File: src/rtl/scaler_pkg.sv
`timescale 1ns/1ps
// Shared parameter defaults and helpers for the scaler bank.
package scaler_pkg;
  localparam int NCHAN_DEF          = 16;
  localparam int WIDTH_DEF          = 16;
  localparam int PRESCALE_DEF       = 0;
  localparam int REFRESH_CYCLES_DEF = 0;
  localparam int AW_DEF             = 6;
  localparam int SEQ_W              = 8;

  typedef logic [SEQ_W-1:0] seq_t;

  // Ceiling log2, never less than 1 so it can size a register directly.
  function automatic int clog2(input int n);
    int r;
    r = 1;
    for (int i = 1; i < 31; i++) begin
      if ((1 << i) < n) r = i + 1;
    end
    return r;
  endfunction
endpackage

File: src/rtl/scaler_channel.sv
`timescale 1ns/1ps
// One scaler channel: edge detect, saturating counter with sticky
// saturation flag, and the snapshot register latched on refresh.
module scaler_channel import scaler_pkg::*; #(
  parameter int WIDTH    = WIDTH_DEF,
  parameter int PRESCALE = PRESCALE_DEF
) (
  input  logic             clk_i,
  input  logic             rst_i,
  input  logic             count_i,
  input  logic             gate_i,
  input  logic             edge_mode_i,
  input  logic             refresh_i,
  output logic [WIDTH-1:0] snap_o,
  output logic             snap_sat_o
);
  localparam int CW = WIDTH + PRESCALE;

  logic             r_count_d;
  logic [CW-1:0]    r_cnt;
  logic             r_sat;
  logic [WIDTH-1:0] r_snap;
  logic             r_snap_sat;
  logic             w_ev;
  logic             w_full;

  assign w_ev   = gate_i & (edge_mode_i ? (count_i & ~r_count_d) : count_i);
  assign w_full = &r_cnt;

  // NOTE: state is updated with non-blocking assignments so every register
  // samples the pre-edge values; the snapshot registers are reset too
  // because a cleared bank is part of the visible reset state.
  always_ff @(posedge clk_i or negedge rst_i) begin
    if (!rst_i) begin
      r_count_d  <= 1'b0;
      r_cnt      <= '0;
      r_sat      <= 1'b0;
      r_snap     <= '0;
      r_snap_sat <= 1'b0;
    end else begin
      r_count_d <= count_i;
      if (refresh_i) begin
        r_snap     <= r_cnt[PRESCALE +: WIDTH];
        r_snap_sat <= r_sat;
        // A coincident event opens the new interval instead of being lost.
        r_cnt      <= CW'(w_ev);
        r_sat      <= 1'b0;
      end else if (w_ev) begin
        if (w_full) r_sat <= 1'b1;
        else        r_cnt <= r_cnt + 1'b1;
      end
    end
  end

  assign snap_o     = r_snap;
  assign snap_sat_o = r_snap_sat;
endmodule

File: src/rtl/scaler_bank.sv
`timescale 1ns/1ps
// Multi-channel scaler bank: per-channel saturating counters snapshotted
// coherently on each refresh, read back through a registered address port.
module scaler_bank import scaler_pkg::*; #(
  parameter int NCHAN          = NCHAN_DEF,
  parameter int WIDTH          = WIDTH_DEF,
  parameter int PRESCALE       = PRESCALE_DEF,
  parameter int REFRESH_CYCLES = REFRESH_CYCLES_DEF,
  parameter int AW             = AW_DEF
) (
  input  logic             clk_i,
  input  logic             rst_i,
  input  logic [NCHAN-1:0] count_i,
  input  logic             gate_i,
  input  logic             edge_mode_i,
  input  logic             refresh_i,
  input  logic [AW-1:0]    rd_addr_i,
  output logic [WIDTH-1:0] scaler_o,
  output logic             sat_o,
  output logic             valid_o,
  output logic [SEQ_W-1:0] seq_o
);
  localparam int NSLOT = 2 ** AW;

  logic             w_tick;
  logic             w_refresh;
  logic [WIDTH-1:0] w_snap     [NSLOT];
  logic             w_snap_sat [NSLOT];
  logic             r_valid;
  seq_t             r_seq;
  logic [WIDTH-1:0] r_scaler;
  logic             r_sat;

  if (REFRESH_CYCLES > 0) begin : g_timer
    localparam int TW = clog2(REFRESH_CYCLES);
    logic [TW-1:0] r_timer;

    assign w_tick = (r_timer == TW'(REFRESH_CYCLES - 1));

    always_ff @(posedge clk_i or negedge rst_i) begin
      if (!rst_i)      r_timer <= '0;
      else if (w_tick) r_timer <= '0;
      else             r_timer <= r_timer + 1'b1;
    end
  end else begin : g_no_timer
    assign w_tick = 1'b0;
  end

  assign w_refresh = refresh_i | w_tick;

  // Address slots past NCHAN are tied to zero so out-of-range reads return 0
  // without a separate range compare on the read path.
  for (genvar i = 0; i < NSLOT; i++) begin : g_slot
    if (i < NCHAN) begin : g_live
      scaler_channel #(
        .WIDTH    (WIDTH),
        .PRESCALE (PRESCALE)
      ) u_channel (
        .clk_i       (clk_i),
        .rst_i       (rst_i),
        .count_i     (count_i[i]),
        .gate_i      (gate_i),
        .edge_mode_i (edge_mode_i),
        .refresh_i   (w_refresh),
        .snap_o      (w_snap[i]),
        .snap_sat_o  (w_snap_sat[i])
      );
    end else begin : g_pad
      assign w_snap[i]     = '0;
      assign w_snap_sat[i] = 1'b0;
    end
  end

  always_ff @(posedge clk_i or negedge rst_i) begin
    if (!rst_i) begin
      r_valid  <= 1'b0;
      r_seq    <= '0;
      r_scaler <= '0;
      r_sat    <= 1'b0;
    end else begin
      r_valid  <= w_refresh;
      if (w_refresh) r_seq <= r_seq + 1'b1;
      r_scaler <= w_snap[rd_addr_i];
      r_sat    <= w_snap_sat[rd_addr_i];
    end
  end

  assign scaler_o = r_scaler;
  assign sat_o    = r_sat;
  assign valid_o  = r_valid;
  assign seq_o    = r_seq;
endmodule

File: config.mk
export PLATFORM = ihp-sg13g2
export DESIGN_NAME = scaler_bank
export DESIGN_NICKNAME = d
export VERILOG_FILES = /design/src/rtl/scaler_pkg.sv /design/src/rtl/scaler_channel.sv /design/src/rtl/scaler_bank.sv
export SDC_FILE = /design/constraint.sdc
export NUM_CORES = 1
export LEC_CHECK = 0
export BUFFER_PORTS_ARGS = -buffer_cell sg13g2_buf_1
export CAP_MARGIN = 20
export CORE_ASPECT_RATIO = 1.5
export CORE_UTILIZATION = 60
export CTS_BUF_LIST = sg13g2_buf_16
export CTS_CLUSTER_DIAMETER = 120
export DETAILED_ROUTE_END_ITERATION = 10
export PLACE_DENSITY_LB_ADDON = 0.12
export SETUP_SLACK_MARGIN = 0.15
export SLEW_MARGIN = 0
export SYNTH_ARGS = -nofsm -noshare
export SYNTH_HDL_FRONTEND = slang
export SYNTH_SLANG_ARGS = --single-unit
File: constraint.sdc
create_clock -name clk_i -period 1.5 [get_ports clk_i]
set_clock_uncertainty 0.15 [all_clocks]
set_input_delay 0.075 -clock clk_i [delete_from_list [all_inputs] [get_ports clk_i]]
set_output_delay 0.075 -clock clk_i [all_outputs]
set_load 0.03 [all_outputs]
Yosys cells after proc, flatten, opt, wreduce, memory -nomap -nowiden
Cells that the tools add are included.
{"block": "totals", "register_bits": 586, "inputBits": 27, "out_inout_bits": 26, "word_cells": 365}
{"block": "classes", "n_addsub": 17, "n_lt_le_gt_ge": 1, "n_eq_ne": 16, "n_mux": 118, "n_bitwise": 49, "reduce_logical": 80}
{"cell": "2-to-1 mux 16 bit", "n": 50}
{"cell": "adder 16 x 1 -> 16 bit, second input constant", "n": 16}
{"cell": "AND reduction 16 bit", "n": 16}
{"cell": "binary-select mux 16 bit (select 6 bit)", "n": 1}
{"cell": "2-to-1 mux 1 bit", "n": 66}
{"cell": "AND reduction 2 bit", "n": 32}
{"cell": "nonzero test 2 bit", "n": 32}
{"cell": "bitwise AND 1 bit", "n": 32}
{"cell": "!= test 2 bit, second input constant", "n": 16}
{"cell": "inverter 1 bit", "n": 16}
{"cell": "adder 8 x 1 -> 8 bit, second input constant", "n": 1}
{"cell": "greater-or-equal comparator 7 bit, second input constant", "n": 1}
{"cell": "inverter 6 -> 7 bit", "n": 1}
{"cell": "binary-select mux 1 bit (select 6 bit)", "n": 1}

Longest topological paths before layout
{"block": "depth", "ltp_word": 6, "ltp_mapped": 9, "mapped_depth_nobuf": 5}

Hierarchy
Synthesis repeated with hierarchy kept, for this count alone.
{"block": "unflattened", "cells_unflattened": 2584, "area_unflattened_um2": 52594.0}
{"module": "scaler_channel", "instances": 16, "cells_per_inst": 147, "area_per_inst_um2": 2946.6, "seq_area_each_um2": 1714.6}
{"module": "scaler_bank", "instances": 1, "cells_per_inst": 232, "area_per_inst_um2": 5448.6, "seq_area_each_um2": 1273.7}

Worst setup path after synthesis
Ideal clock, no wire load.
{"block": "synth_timing", "kind": "reg-to-reg", "startpoint": "register g_slot[5].g_live.u_channel.r_cnt[1]", "endpoint": "register g_slot[5].g_live.u_channel.r_cnt[14]", "setup_time_ns": 0.126, "arrival_time_ns": 1.075, "required_ns": 1.224, "setup_slack_ns": 0.149, "stages_incl_launch_ff": 9, "n_path_buf": 3, "period_less_slack_ns": 1.351, "path_cell_list": "dfrbpq_1 -> buf_2 -> nand4_1 -> nor4_2 -> buf_4 -> and3_1 -> buf_4 -> and4_1 -> nor3_1"}
{"block": "synth_via", "elab_chain_cells": 4, "word_cells_on_any_way": 7, "classes_between": "add/sub: 1; eq/ne: 1; mux: 3; reduce/logical: 2"}
{"element": "start, declared", "line_no": "scaler_channel.sv:20", "source": "logic [CW-1:0] r_cnt;"}
{"element": "start signal, assigned", "line_no": "scaler_channel.sv:46", "source": "r_cnt <= CW'(w_ev);"}
{"element": "start signal, assigned", "line_no": "scaler_channel.sv:50", "source": "else r_cnt <= r_cnt + 1'b1;"}
{"element": "adder 16 x 1 -> 16 bit", "line_no": "scaler_channel.sv:50"}
{"element": "2-to-1 mux 16 bit", "line_no": "scaler_channel.sv:49", "source": "if (w_full) r_sat <= 1'b1;"}
{"element": "2-to-1 mux 16 bit", "line_no": "scaler_channel.sv:48", "source": "end else if (w_ev) begin"}
{"element": "2-to-1 mux 16 bit", "line_no": "scaler_channel.sv:42", "source": "if (refresh_i) begin"}
Several ways; a longest one is shown, not always the timed one. The select of a mux whose other input is x is not followed.
A chain may end at the register's enable or synchronous reset.

Final worst setup path
{"block": "layout_timing", "startpoint": "register g_slot[12].g_live.u_channel.r_cnt[0]", "endpoint": "register g_slot[12].g_live.u_channel.r_cnt[14]"}
{"block": "layout_via", "elab_chain_cells": 4, "word_cells_on_any_way": 7, "classes_between": "add/sub: 1; eq/ne: 1; mux: 3; reduce/logical: 2"}
{"element": "start, declared", "line_no": "scaler_channel.sv:20"}
{"element": "start signal, assigned", "line_no": "scaler_channel.sv:46"}
{"element": "start signal, assigned", "line_no": "scaler_channel.sv:50"}
{"element": "adder 16 x 1 -> 16 bit", "line_no": "scaler_channel.sv:50"}
{"element": "2-to-1 mux 16 bit", "line_no": "scaler_channel.sv:49"}
{"element": "2-to-1 mux 16 bit", "line_no": "scaler_channel.sv:48"}
{"element": "2-to-1 mux 16 bit", "line_no": "scaler_channel.sv:42"}
Several ways; a longest one is shown, not always the timed one. The select of a mux whose other input is x is not followed.

==> flow_metrics.tcl <==
set metrics [dict create \
    timing_hold_violations_final 0 \
    clock-root-buffer "sg13g2_buf_16" \
    min-delay-path-class "input port to register" \
    overflow 0 \
    yosys.cell_types.count 38 \
    die_height_um 396 \
    tightest_slew_ns 0.298 \
    critical_path.endpoint_type "register" \
    grt_antenna_before_repair 0 \
    mappedNetlistArea_mm2 0.0521 \
    postRouteWirelength_um 99900 \
    maxCapViolCount 0 \
    grt_first_pass_wirelength_um 149000 \
    timing.critical_path.fanout_max 6 \
    arrival_ns 1.41 \
    fill_cells 3716 \
    ys_top_cells_by_count "sg13g2_dfrbpq_1, sg13g2_mux2_1, sg13g2_buf_1" \
    placed_cells_incl_taps 2734 \
    maximum_number_of_pins_on_one_net_before_global_route_repair 17 \
    initial_core_util 0.605 \
    tritoncts_num_sinks 586 \
    total_power_of_the_final_layout_w 0.0373 \
    routed_wl_per_cell_um 33.5 \
    sequential_cell_area_mm2 0.0288 \
    cts_inserted_buffers 91 \
    yosys-top-cells-area "sg13g2_dfrbpq_1, sg13g2_mux2_1, sg13g2_mux4_1, sg13g2_buf_1, sg13g2_nor2_1" \
    clk_pin_slew_ns 0.02 \
    drt_first_pass_iters 5 \
    critical-path-top-delay-family "simple AND/OR/NAND/NOR gates" \
    worst_slew_margin_rel 0.881 \
    slew_violations 0 \
    max_freq_mhz 738 \
    postSynthNetCount 2630 \
    taps 0 \
    vias 20500 \
    fanout_violations 1 \
    drt_first_iter_violations 1420 \
    violations "max-fanout violations" \
    area_growth_syn_to_layout_pct 14.4 \
    final_period_minus_worst_setup_slack_ns 1.35 \
    fp.dieArea_mm2 0.109 \
    synthesis.instances 2603 \
    via_count_of_the_first_global_routing_pass 20200 \
    placedInstanceArea_mm2 0.0533 \
    fp.coreArea_mm2 0.0862 \
    tritoncts "done" \
    setup_viol 0 \
    cts.path.max_buffers 3 \
    nets 3002 \
    timing.final.crit_share 0.903 \
    io_pins 53 \
    power.leakage_nw 2080 \
    area_taken_by_multi_input_logic_gates_mm2 0.0204 \
    groute.usage.overall 0.117 \
    synth_largest_area_cell "sg13g2_dfrbpq_1" \
    synth-seq-area-share 0.551 \
    most_common_flop_cell_mapped_by_yosys "sg13g2_dfrbpq_1" \
    critPathRequiredTime_ns 1.56 \
    diodes 0 \
    synthMostInstantiatedCell "sg13g2_dfrbpq_1" \
    synth_largest_type_area_fraction 0.551 \
    antenna_left 0 \
    syn-mean-instance-area_um2 20.0 \
    rsz0062_at_grt "true" \
    h_tree_level_count 4 \
    via_per_instance_ratio 6.89 \
    power.ir.vdd_worst_uv 12000 \
    rows 95 \
    p_per_area_mw_per_mm2 626 \
    synth.yosys.warnings 1 \
    crit_slowest_cell "sg13g2_or3_2" \
    status "finished, violations left" \
    dp_hpwl_um 76500 \
    critPathBufInv 1 \
    die-width_um 276 \
    buffer_ports.inserted 52 \
    setup.worst_path.start_class "register" \
    final-instance-count-excl-fill 2980 \
    clock_latency_ns 0.33 \
    critical-path-max-stage-delay_ns 0.27 \
    proportion_of_layout_cells_with_a_drive_suffix_above_1 0.132 \
    routabilityCongestion 0.493 \
    design_area_mm2 0.0596 \
    crit_type "register to register" \
    worstPathCellList "nand4_1 > or3_2 > nor3_2 > buf_1 > a21oi_1 > nor2b_1" \
    fin_util 0.692 \
    postSynthRegisterBits 586 \
    drc 0 \
]
## final cells by class
type                       count  area share
multi-input combinational   1589       0.342
clock buffer                  98      0.0746
sequential                   586       0.483
timing repair buffer         640      0.0942
inverter                      67     0.00612
## what timing repair did
| item | 4_1_cts | 5_1_grt |
|---|---|---|
| hold buffers | 20 | 0 |
| pin swaps | 21 | 105 |
| setup buffers | 24 | 104 |
| setup endpoints to repair | 60 | 198 |
| hold endpoints to repair | 65 | 0 |
| gates resized for setup | 19 | 130 |
## tightest hold or removal path, stage by stage
cell             delay [ns]
sg13g2_buf_1           0.08
sg13g2_buf_8           0.11
sg13g2_nand2_2         0.06
sg13g2_a221oi_1        0.05
sg13g2_a21oi_1         0.06
## cells in the final DEF, fill, tap and decap left out, types with 45 or more instances in the layout
cell type and n:
sg13g2_buf_2 87, sg13g2_xor2_1 47, sg13g2_nor2b_1 45, sg13g2_buf_16 98
sg13g2_mux4_1 58, sg13g2_xnor2_1 51, sg13g2_o21ai_1 69, sg13g2_and2_1 79
sg13g2_inv_1 67, sg13g2_dfrbpq_1 530, sg13g2_nand4_1 82, sg13g2_buf_1 483
sg13g2_nor2_1 212, sg13g2_nand2_1 88, sg13g2_a21oi_1 131, sg13g2_nand3_1 78
sg13g2_mux2_1 324, sg13g2_dfrbpq_2 56, sg13g2_nor3_1 75
## metrics by stage
| step | hold slack [ns] | TNS, ns | worst slack (ns) |
|---|---|---|---|
| after floorplan | -0.0428 | 0 | 0.158 |
| after global placement | 0.0263 | -0.0538 | -0.0172 |
| after detailed placement | 0.0273 | -0.278 | -0.0542 |
| after CTS | 0.00929 | 0 | 0.142 |
| after global routing | 0.0117 | 0 | 0.0727 |
| final | 0.0364 | 0 | 0.145 |
## power breakdown
group / internal [W] / switching (W) / total (W)
clock: 0.00948 / 0.00465 / 0.0141
combinational: 0.000739 / 0.000851 / 0.00159
sequential: 0.0215 / 0.000125 / 0.0216
total: 0.0317 / 0.00562 / 0.0373
## routing by layer
layer / vias up / track usage / routed length, um
Metal4: 0 / 0.00436 / 3800
Metal1: 10300 / - / -
Metal2: 9724 / 0.323 / 57600
Metal3: 554 / 0.160 / 38500
Metal5: - / 0 / 0
## worst paths after layout
check	startpoint	endpoint	slack [ns]	cells after the start
max	g_slot[12].g_live.u_channel.r_cnt[0]	g_slot[12].g_live.u_channel.r_cnt[14]	0.15	6
max in group asynchronous	rst_i	g_slot[6].g_live.u_channel.r_cnt[3]	0.39	6
min reg2reg	seq_o[7]	seq_o[7]	0.13	1
min	gate_i	g_slot[7].g_live.u_channel.r_cnt[0]	0.04	5
max reg2reg	g_slot[12].g_live.u_channel.r_cnt[0]	g_slot[12].g_live.u_channel.r_cnt[14]	0.15	6
min in group asynchronous	rst_i	g_slot[8].g_live.u_channel.r_cnt[3]	0.28	3
## flip-flops by register name, summed over array words and instances (netlist names)
signal / count
g_slot.g_live.u_channel.snap_o: 256
g_slot.g_live.u_channel.snap_sat_o: 16
sat_o: 1
scaler_o: 16
g_slot.g_live.u_channel.r_count_d: 16
seq_o: 8
g_slot.g_live.u_channel.r_cnt: 256
g_slot.g_live.u_channel.r_sat: 16
valid_o: 1
## kinds of logic after synthesis
family / after synthesis / synth area share
AO/OA/AOI/OAI: 241 / 0.0444
flip-flops: 586 / 0.551
XOR/XNOR: 98 / 0.0273
buffers and inverters: 428 / 0.0647
multiplexers: 382 / 0.155
AND/OR/NAND/NOR: 868 / 0.157
Power figures use the tool's default switching activity.
